## src/rtl/l2_rr_arbiter_pkg.sv

```systemverilog
// Shared types, default sizes and a modular-increment helper for the L2
// round-robin arbiter.
//   arb_state_t : arbiter FSM encoding (IDLE -> GRANT -> RELEASE -> IDLE)
//   wrap_add    : (a + b) mod n for 0 <= a, b < n. Uses an explicit compare so
//                 that non-power-of-2 requester counts (e.g. 3) never produce
//                 an out-of-range index.
package l2_rr_arbiter_pkg;

  typedef enum logic [1:0] {
    ARB_IDLE,
    ARB_GRANT,
    ARB_RELEASE
  } arb_state_t;

  localparam int NUM_REQ_DEF = 2;
  localparam int LINE_W_DEF  = 256;
  localparam int ADDR_W_DEF  = 32;

  function automatic int wrap_add(input int a, input int b, input int n);
    int s;
    s = a + b;
    if (s >= n) s = s - n;
    return s;
  endfunction

endpackage

```

## src/rtl/l2_rr_arbiter_rr_picker.sv

```systemverilog
// Combinational round-robin picker.
//   req   : request vector, one bit per requester
//   ptr   : index with the highest priority this round
//   valid : at least one request is present
//   idx   : first requesting index found searching ptr, ptr+1, ... mod N
// Rotates the vector so ptr lands at bit 0, priority-encodes the lowest set
// bit, then un-rotates the offset back into a requester index.
module rr_picker
  import l2_rr_arbiter_pkg::*;
#(
  parameter int N = 2
) (
  input  logic [N-1:0]         req,
  input  logic [$clog2(N)-1:0] ptr,
  output logic                 valid,
  output logic [$clog2(N)-1:0] idx
);

  localparam int IW = $clog2(N);

  logic [N-1:0] rot;
  int           off;

  // NOTE: every signal written in this block gets a default first, so no path
  // leaves a value unassigned and no latch is inferred.
  always_comb begin
    rot   = '0;
    valid = 1'b0;
    off   = 0;
    for (int j = 0; j < N; j++) begin
      rot[j] = req[wrap_add(int'(ptr), j, N)];
    end
    // Scan downward so the lowest set offset is the one that sticks.
    for (int j = N - 1; j >= 0; j--) begin
      if (rot[j]) begin
        valid = 1'b1;
        off   = j;
      end
    end
    idx = IW'(wrap_add(int'(ptr), off, N));
  end

endmodule

```

## src/rtl/l2_rr_arbiter.sv

```systemverilog
// Round-robin arbiter sharing the single L2 port among NUM_REQ line-granular
// requesters (0 = I-cache, 1 = D-cache, further indices for future agents).
// One transaction is outstanding at a time: the winner's request is latched,
// driven to L2 until mem_resp, and the completion is routed back.
//   clk, reset_n          : clock, asynchronous active-low reset
//   req_read/req_write    : per-requester level-held line requests
//   req_address/req_wdata : flattened per-requester address / write line
//   req_rdata             : mem_rdata broadcast while a grant is active
//   req_resp              : one-hot single-cycle completion to the winner
//   mem_read/mem_write    : request to L2 (only asserted in GRANT)
//   mem_address/mem_wdata : latched address / line of the granted request
//   mem_rdata/mem_resp    : L2 read line and completion pulse
//   grant_id              : index of the current or last winner
//   busy                  : high in GRANT and RELEASE
//   proto_err             : sticky protocol-violation flag
module l2_rr_arbiter
  import l2_rr_arbiter_pkg::*;
#(
  parameter int NUM_REQ = NUM_REQ_DEF,
  parameter int LINE_W  = LINE_W_DEF,
  parameter int ADDR_W  = ADDR_W_DEF
) (
  input  logic                       clk,
  input  logic                       reset_n,
  input  logic [NUM_REQ-1:0]         req_read,
  input  logic [NUM_REQ-1:0]         req_write,
  input  logic [NUM_REQ*ADDR_W-1:0]  req_address,
  input  logic [NUM_REQ*LINE_W-1:0]  req_wdata,
  output logic [LINE_W-1:0]          req_rdata,
  output logic [NUM_REQ-1:0]         req_resp,
  output logic                       mem_read,
  output logic                       mem_write,
  output logic [ADDR_W-1:0]          mem_address,
  output logic [LINE_W-1:0]          mem_wdata,
  input  logic [LINE_W-1:0]          mem_rdata,
  input  logic                       mem_resp,
  output logic [$clog2(NUM_REQ)-1:0] grant_id,
  output logic                       busy,
  output logic                       proto_err
);

  localparam int IW = $clog2(NUM_REQ);

  arb_state_t        state, state_nxt;
  logic [IW-1:0]     rr_ptr;
  logic [NUM_REQ-1:0] req_any;
  logic              pick_valid;
  logic [IW-1:0]     pick_idx;
  logic              rd_q, wr_q;
  logic [ADDR_W-1:0] addr_q;
  logic [LINE_W-1:0] wdata_q;
  logic              err_both, err_drop, err_stray;

  assign req_any = req_read | req_write;

  rr_picker #(.N(NUM_REQ)) u_picker (
    .req   (req_any),
    .ptr   (rr_ptr),
    .valid (pick_valid),
    .idx   (pick_idx)
  );

  assign err_both  = (state == ARB_IDLE) && pick_valid &&
                     req_read[pick_idx] && req_write[pick_idx];
  // The granted requester must hold its request until it sees req_resp,
  // including during the mem_resp cycle itself.
  assign err_drop  = (state == ARB_GRANT) && !req_any[grant_id];
  assign err_stray = (state != ARB_GRANT) && mem_resp;

  always_comb begin
    state_nxt = state;
    unique case (state)
      ARB_IDLE:    if (pick_valid) state_nxt = ARB_GRANT;
      ARB_GRANT:   if (mem_resp)   state_nxt = ARB_RELEASE;
      ARB_RELEASE:                 state_nxt = ARB_IDLE;
      default:                     state_nxt = ARB_IDLE;
    endcase
  end

  // NOTE: sequential state uses non-blocking assignments so every register
  // samples pre-edge values regardless of statement order.
  always_ff @(posedge clk or negedge reset_n) begin
    if (!reset_n) begin
      state     <= ARB_IDLE;
      rr_ptr    <= '0;
      proto_err <= 1'b0;
    end else begin
      state <= state_nxt;
      if (state == ARB_GRANT && mem_resp)
        rr_ptr <= IW'(wrap_add(int'(grant_id), 1, NUM_REQ));
      if (err_both || err_drop || err_stray)
        proto_err <= 1'b1;
    end
  end

  // NOTE: the wide address/line latches are reset too, so mem_address and
  // mem_wdata are defined from the first cycle even though they are only
  // driven out in GRANT.
  always_ff @(posedge clk or negedge reset_n) begin
    if (!reset_n) begin
      grant_id <= '0;
      rd_q     <= 1'b0;
      wr_q     <= 1'b0;
      addr_q   <= '0;
      wdata_q  <= '0;
    end else if (state == ARB_IDLE && pick_valid) begin
      grant_id <= pick_idx;
      addr_q   <= req_address[int'(pick_idx)*ADDR_W +: ADDR_W];
      wdata_q  <= req_wdata[int'(pick_idx)*LINE_W +: LINE_W];
      // Read and write together is illegal; the write is honoured.
      rd_q     <= req_read[pick_idx] && !req_write[pick_idx];
      wr_q     <= req_write[pick_idx];
    end
  end

  always_comb begin
    req_rdata   = '0;
    req_resp    = '0;
    mem_read    = 1'b0;
    mem_write   = 1'b0;
    mem_address = '0;
    mem_wdata   = '0;
    busy        = (state != ARB_IDLE);
    if (state == ARB_GRANT) begin
      mem_read    = rd_q;
      mem_write   = wr_q;
      mem_address = addr_q;
      mem_wdata   = wdata_q;
      req_rdata   = mem_rdata;
      if (mem_resp) req_resp[grant_id] = 1'b1;
    end
  end

endmodule

```

## config.mk

```make
export PLATFORM = ihp-sg13g2
export DESIGN_NAME = l2_rr_arbiter
export DESIGN_NICKNAME = d
export VERILOG_FILES = /design/src/rtl/l2_rr_arbiter_pkg.sv /design/src/rtl/l2_rr_arbiter_rr_picker.sv /design/src/rtl/l2_rr_arbiter.sv
export SDC_FILE = /design/constraint.sdc
export NUM_CORES = 1
export LEC_CHECK = 0
export BUFFER_PORTS_ARGS = -buffer_cell sg13g2_buf_2
export CORE_AREA = 20 20 454 457
export CTS_BUF_LIST = sg13g2_buf_4 sg13g2_buf_8
export DETAILED_ROUTE_END_ITERATION = 7
export DIE_AREA = 0 0 474 477
export GPL_TIMING_DRIVEN = 0
export PLACE_DENSITY_LB_ADDON = 0.2
export SETUP_SLACK_MARGIN = 0.4
export SKIP_CTS_REPAIR_TIMING = 1
export SYNTH_ARGS = -nofsm -noshare
export SYNTH_HDL_FRONTEND = slang
export SYNTH_SLANG_ARGS = --single-unit
```

## constraint.sdc

```tcl
create_clock -name clk -period 0.95 [get_ports clk]
set_input_delay 0.19 -clock clk [delete_from_list [all_inputs] [get_ports clk]]
set_output_delay 0.19 -clock clk [all_outputs]
set_load 0.01 [all_outputs]
```

==> impl_metrics.env, run 1 <==
export IMPL_outcome="finished, violations left"
export IMPL_violations="setup timing"
export IMPL_synthMuxAreaShare_pct=0
export IMPL_yosys_area_top_type="dfrbpq_1"
export IMPL_antenna_left=0
export IMPL_metal3_usage_pct=22.29
export IMPL_n_fill_cell=12620
export IMPL_place_congestion=0.8324
export IMPL_cts_buffers=47
export IMPL_p_leak_nw=8464
export IMPL_port_buffers=1387
export IMPL_ios=1390
export IMPL_hp_start="req_wdata[488]"
export IMPL_maxCapViolCount=0
export IMPL_grt_pass1_wl_um=261900
export IMPL_synth_seq_cells=295
export IMPL_setup_worst_path_end_class="primary output"
export IMPL_areaGrowthSynthToFinish_pct=85.24
export IMPL_rsz0062_at_grt="true"
export IMPL_yosys_warnings=1
export IMPL_path_clk_slew_ns=0.04
export IMPL_grt_overflow_total=0
export IMPL_drt_iter0_markers=1511
export IMPL_ys_seq_area_share_pct=44.81
export IMPL_dr_pass1_iters=5
export IMPL_clk_latency_ns=0.34
export IMPL_tns_ns=-384.27
export IMPL_synth_most_common_cell="inv_1"
export IMPL_synth_ff_type="dfrbpq_1"
export IMPL_diodes=0
export IMPL_slowest_stage="and2_1"
export IMPL_grt_busiest_layer="Metal2"
export IMPL_fin_crit_sh_pct=167.8
export IMPL_postSynthCellCount=2193
export IMPL_slew_violations=0
export IMPL_synth_xor_area_share_pct=0
export IMPL_clock_root_buffer="buf_8"
export IMPL_min_path_cells=3
export IMPL_slowest_delay_ns=0.20
export IMPL_syn_num_nets=3032
export IMPL_fin_cells=4360
export IMPL_vias=23950
export IMPL_drc=0
export IMPL_syn_avg_cell_area_um2=14.71
export IMPL_final_nets=5194
export IMPL_startpoint_type="flip-flop"
export IMPL_cp_common_cell="buf_16"
export IMPL_hold_end="wdata_q[232]"
export IMPL_use_metal4_pct=0.009105
export IMPL_setup_viol=952
export IMPL_worstReg2RegEnd="addr_q[28]"
export IMPL_skew_ns=0.02081
export IMPL_tap_cells=0
export IMPL_hold_class="input pin to flip-flop"
export IMPL_track_usage_pct=11.43
export IMPL_dp_cells=3784
export IMPL_crit_type="flip-flop to primary output"
export IMPL_synth_comb_area_leader="simple AND/OR/NAND/NOR gates"
export IMPL_drive_gt1_share_pct=46.47
export IMPL_viasPerCell=5.492
export IMPL_synth_area_um2=32250
export IMPL_dieArea_um2=226100
export IMPL_fp_dieW_um=474
export IMPL_crit_chain="nor2b_2, buf_8, buf_16, buf_16, buf_8, buf_16, and2_1, buf_2"
export IMPL_worstMarginPinSlew_ns=0.3130
export IMPL_synth_compound_area_share_pct=13.35
export IMPL_yosys_area_share_simple_pct=23.07
export IMPL_yosysUniqueCellTypes=23
export IMPL_cts_tree="built"
export IMPL_synth_top_cell_area_share_pct=44.81
export IMPL_max_freq_mhz=627.3
export IMPL_powerDensity_nw_per_um2=1347
export IMPL_die_y_um=477
export IMPL_cts_sinks=295
export IMPL_cts_htree_levels=3
export IMPL_cp_required_ns=0.76
export IMPL_place_hpwl_um=187300
export IMPL_synth_cells_most_frequent="inv_1 (577), nor2_1 (382), dfrbpq_1 (295)"
export IMPL_reg2reg_from="state[0]"
export IMPL_wire_per_inst_um=48.94
export IMPL_antenna_found_initial=16
export IMPL_initial_core_util_pct=17.27
export IMPL_core_um2=186800
export IMPL_worst_path_buf_inv=6
export IMPL_hold_viol=0
export IMPL_setup_ws_ns=-0.6441
export IMPL_grt_util_metal2_pct=22.65
export IMPL_cp_arrival_ns=1.40
export IMPL_finalCriticalPeriod_ns=1.594
export IMPL_drt_wl_total_um=213400
export IMPL_rows=114
export IMPL_ff2ff_path_depth=10
export IMPL_grt_pass1_vias=23430
export IMPL_netlist_top_cells_area="dfrbpq_1 (45%), a221oi_1 (13%), inv_1 (9.7%)"
export IMPL_fanout_violations=0
export IMPL_grt_max_degree=11
export IMPL_crit_family="buffers and inverters"
export IMPL_relSlewSlack_pct=87.52
export IMPL_clk_path_buf_depth=3
export IMPL_rrSetupSlack_ns=-0.54
export IMPL_peakVddDrop_mv=19.63
export IMPL_path_max_fanout=8
## layer usage
layer   wire length (um)  vias to the layer above
Metal4              5093                      110
Metal2             93590                    11740
Metal1                 -                    11440
Metal5              3478                        -
Metal3            111200                      655
## cell type report
class | count | area (um2) | area share [%]
inverters | 578 | 3148 | 5.269
repair buffers | 2113 | 24920 | 41.71
clock buffers | 49 | 1156 | 1.935
multi-input cells | 1156 | 12040 | 20.15
flip-flops and latches | 295 | 14460 | 24.20
plain buffers | 164 | 3995 | 6.688
clock inverters | 5 | 32.66 | 0.05467
## sequential cells by signal, summed over array words and instances, names as in the netlist
signal     flops
wr_q           1
addr_q        32
grant_id       1
proto_err      1
state          2
rr_ptr         1
rd_q           1
wdata_q      256
## worst register-to-register path, delay by kind of cell (launching register included)
family / cells / stage delay, ns
buffers and inverters: 7 / 0.72
flip-flops: 1 / 0.19
AO/OA/AOI/OAI: 2 / 0.35
AND/OR/NAND/NOR: 1 / 0.07
## per-stage QoR
step	util, %	cell area, um2	power (W)	hold WS [ns]	setup slack, ns
6_report	31.99	59740	0.08047	0.03628	-0.6441
5_1_grt	31.99	59740	0.08440	-0.01641	-0.7418
4_1_cts	25.72	48040	0.07246	-0.04251	-1.846
3_5_place_dp	25.08	46850	0.06489	0.2919	-1.947
3_3_place_gp	24.29	45370	0.06286	0.2851	-3.899
2_1_floorplan	-	32790	0.04447	0.2726	-0.04930
## logic make-up (layout without fill, tap and decap cells)
kind of cell           count (synthesis)  after routing
buffers and inverters                742           2909
AOI/OAI and AO/OA                    301            301
DFF                                  295            295
and+or+nand+nor                      855            855
## cell usage in the layout, fill, tap and decap left out, drive strengths merged, types with 3 or more instances in the layout
| cell type | synthesis | routed |
|---|---|---|
| buf | 164 | 1829 |
| nor2 | 584 | 584 |
| inv | 578 | 583 |
| dlygate4sd3 | 0 | 497 |
| dfrbpq | 295 | 295 |
| a221oi | 288 | 288 |
| and2 | 260 | 260 |
| o21ai | 7 | 7 |
| a21oi | 4 | 4 |
| nand2b | 3 | 3 |
## power breakdown
group / total (W) / internal, W / switching, W
Combinational: 0.0473 / 0.0229 / 0.0244
Sequential: 0.0255 / 0.0247 / 0.000809
Clock: 0.00759 / 0.00383 / 0.00375
Total: 0.0805 / 0.0515 / 0.0290
## how the worst max path moves through the flow
stage                      startpoint            end  slack (ns)  cells past startpoint
final                        state[0]  req_rdata[55]       -0.64                      8
after detailed placement  req_read[0]    wdata_q[99]       -1.95                     11
after CTS                      rr_ptr    wdata_q[99]       -1.85                     11
after global routing         state[0]  req_rdata[51]       -0.74                      8
after floorplan           req_read[1]   wdata_q[100]       -0.05                      8
after global placement        reset_n   wdata_q[206]       -3.90                      1
(Power assumes the default switching activity.)
==> run 2, diff against run 1 <==
--- a/config.mk
+++ b/config.mk
@@ -6,10 +6,9 @@
 export NUM_CORES = 1
 export LEC_CHECK = 0
 export BUFFER_PORTS_ARGS = -buffer_cell sg13g2_buf_2
-export CORE_AREA = 20 20 454 457
-export CTS_BUF_LIST = sg13g2_buf_4 sg13g2_buf_8
+export CORE_AREA = 20 20 451 454
 export DETAILED_ROUTE_END_ITERATION = 7
-export DIE_AREA = 0 0 474 477
+export DIE_AREA = 0 0 471 474
 export GPL_TIMING_DRIVEN = 0
 export PLACE_DENSITY_LB_ADDON = 0.2
 export SETUP_SLACK_MARGIN = 0.4
==> run 2 against run 1 <==
The flow still finishes with violations (setup timing); sequential power about the same; routed wire length down 1.7%; clock power up 55%; global-route usage up 0.091 points; largest cell class unchanged.
==> impl_metrics.env, run 2 (synthesis results as in run 1) <==
export IMPL_outcome="finished, violations left"
export IMPL_violations="setup timing"
export IMPL_antenna_left=0
export IMPL_place_congestion=0.7709
export IMPL_fanout_violations=0
export IMPL_startpoint_type="flip-flop"
export IMPL_grt_pass1_vias=23340
export IMPL_multi_input_area_um2=11990
export IMPL_dieArea_um2=223300
export IMPL_clk_latency_ns=0.29
export IMPL_rrSetupSlack_ns=-0.51
export IMPL_fp_dieW_um=471
export IMPL_rows=114
export IMPL_stdcell_area_um2=55730
export IMPL_place_hpwl_um=187400
export IMPL_reg2reg_from="state[1]"
export IMPL_largest_reg_flops=256
export IMPL_port_buffers=1387
export IMPL_p_leak_nw=8535
export IMPL_route_layer_metal2_wl_um=93110
export IMPL_tap_cells=0
export IMPL_grt_pass1_wl_um=259600
export IMPL_final_seq_area_um2=14460
export IMPL_dr_pass1_iters=5
export IMPL_maxCapViolCount=0
export IMPL_n_fill_cell=12920
export IMPL_setup_ws_ns=-0.5669
export IMPL_worstMarginPinSlew_ns=0.3587
export IMPL_pwr_share_seq_pct=30.0
export IMPL_fin_crit_sh_pct=159.7
export IMPL_grt_overflow_total=0
export IMPL_max_freq_mhz=659.3
export IMPL_p_sw_w=0.02914
export IMPL_layout_commonest_cell="buf_2"
export IMPL_drt_iter0_markers=1257
export IMPL_wl_metal3_um=110800
export IMPL_path_max_fanout=8
export IMPL_finalHoldWorstSlack_ns=0.07488
export IMPL_drive_gt1_share_pct=51.09
export IMPL_viasPerCell=5.497
export IMPL_die_y_um=474
export IMPL_worstReg2RegEnd="wdata_q[1]"
export IMPL_p_clk_share_pct=13.9
export IMPL_top_register="wdata_q"
export IMPL_setup_viol=997
export IMPL_final_nets=4844
export IMPL_core_um2=185500
export IMPL_crit_type="flip-flop to primary output"
export IMPL_hp_start="req_wdata[177]"
export IMPL_slew_violations=0
export IMPL_grt_max_degree=9
export IMPL_skew_ns=0.007534
export IMPL_clock_root_buffer="buf_16"
export IMPL_vias=22040
export IMPL_cts_htree_levels=3
export IMPL_switching_share_pct=34.13
export IMPL_cts_tree="built"
export IMPL_drt_wl_total_um=209800
export IMPL_track_usage_pct=11.52
export IMPL_areaGrowthSynthToFinish_pct=72.81
export IMPL_finalCriticalPeriod_ns=1.517
export IMPL_drc=0
export IMPL_place_area_um2=46890
export IMPL_top_regs="wdata_q: 256 flops, addr_q: 32 flops, state: 2 flops"
export IMPL_cp_arrival_ns=1.33
export IMPL_hold_end="wdata_q[177]"
export IMPL_cts_buffers=46
export IMPL_initial_core_util_pct=17.38
export IMPL_cp_required_ns=0.76
export IMPL_clk_path_buf_depth=3
export IMPL_combPwrFrac_pct=56.2
export IMPL_relSlewSlack_pct=85.69
export IMPL_rsz0062_at_grt="true"
export IMPL_cts_sinks=295
export IMPL_ios=1390
export IMPL_path_clk_slew_ns=0.03
export IMPL_ff2ff_path_depth=11
export IMPL_powerDensity_nw_per_um2=1532
export IMPL_setup_worst_path_end_class="primary output"
export IMPL_metal4WireLength_um=2802
export IMPL_min_path_cells=3
export IMPL_peakVddDrop_mv=24.57
export IMPL_intPower_w=0.05624
export IMPL_hold_viol=0
export IMPL_wire_per_inst_um=52.33
export IMPL_layout_common_cells="buf_2 (1,401), inv_1 (578), nor2_1 (330)"
export IMPL_hold_class="input pin to flip-flop"
export IMPL_antenna_found_initial=15
## run 2: cell count changes in the layout (fill, tap and decap cells not counted), moves of 2 or more
cell | previous run | this run
inv_1 | 581 | 578
nor2_2 | 266 | 254
dlygate4sd3_1 | 497 | 109
buf_8 | 169 | 155
buf_16 | 74 | 138
antennanp | 0 | 2
buf_2 | 1403 | 1401
buf_1 | 107 | 112
nor2_1 | 318 | 330
buf_4 | 76 | 62
## run 2: power groups by stage
stage | Combinational, W | Sequential, W | Clock [W]
after global placement | 0.0369 | 0.0260 | 0
after detailed placement | 0.0391 | 0.0257 | 0
after floorplan | 0.0189 | 0.0256 | 0
after CTS | 0.0392 | 0.0256 | 0.0119
final | 0.0480 | 0.0256 | 0.0118
after global routing | 0.0512 | 0.0259 | 0.0123
## run 2: critical path: stages (launching register included)
cell      delay [ns]
dfrbpq_2        0.19
nor2b_2         0.12
buf_8           0.11
buf_16          0.08
buf_16          0.08
buf_16          0.07
buf_8           0.07
and2_2          0.19
buf_2           0.13
## run 2: metrics by stage
| step | total power (W) | instances | worst slack [ns] | TNS, ns | utilization, % |
|---|---|---|---|---|---|
| CTS | 0.07667 | 3839 | -1.870 | -1013.70 | 26.47 |
| global route | 0.08942 | 4009 | -0.7191 | -526.54 | 30.04 |
| finish | 0.08538 | 4009 | -0.5669 | -378.30 | 30.04 |
| detailed placement | 0.06482 | 3789 | -1.967 | -931.62 | 25.27 |
| global placement | 0.06288 | 3580 | -4.052 | -1311.87 | 24.45 |
| floorplan | 0.04447 | 2193 | -0.04930 | -10.51 | - |
## run 2: area by class of cell
class | count | share of cell area [%]
timing repair buffer | 1764 | 35.12
multi-input combinational | 1156 | 21.52
inverter | 578 | 5.648
antenna | 2 | 0.01953
clock inverter | 1 | 0.009767
buffer | 164 | 7.758
clock buffer | 49 | 3.988
sequential | 295 | 25.94
## run 2: worst max-delay path by stage
stage	start	endpoint
after CTS	rr_ptr	wdata_q[92]
after floorplan	req_read[1]	wdata_q[100]
after global placement	reset_n	addr_q[10]
after global routing	state[0]	req_rdata[6]
final	state[0]	req_rdata[5]
after detailed placement	req_write[0]	wdata_q[92]
## run 2: per-layer routing
metal	track usage (%)	share of wire [%]	vias to the layer above
Metal1	-	-	10730
Metal2	22.85	44	10810
Metal3	22.36	53	438
Metal4	0.02245	1.3	70
Metal5	0.6765	1.5	-
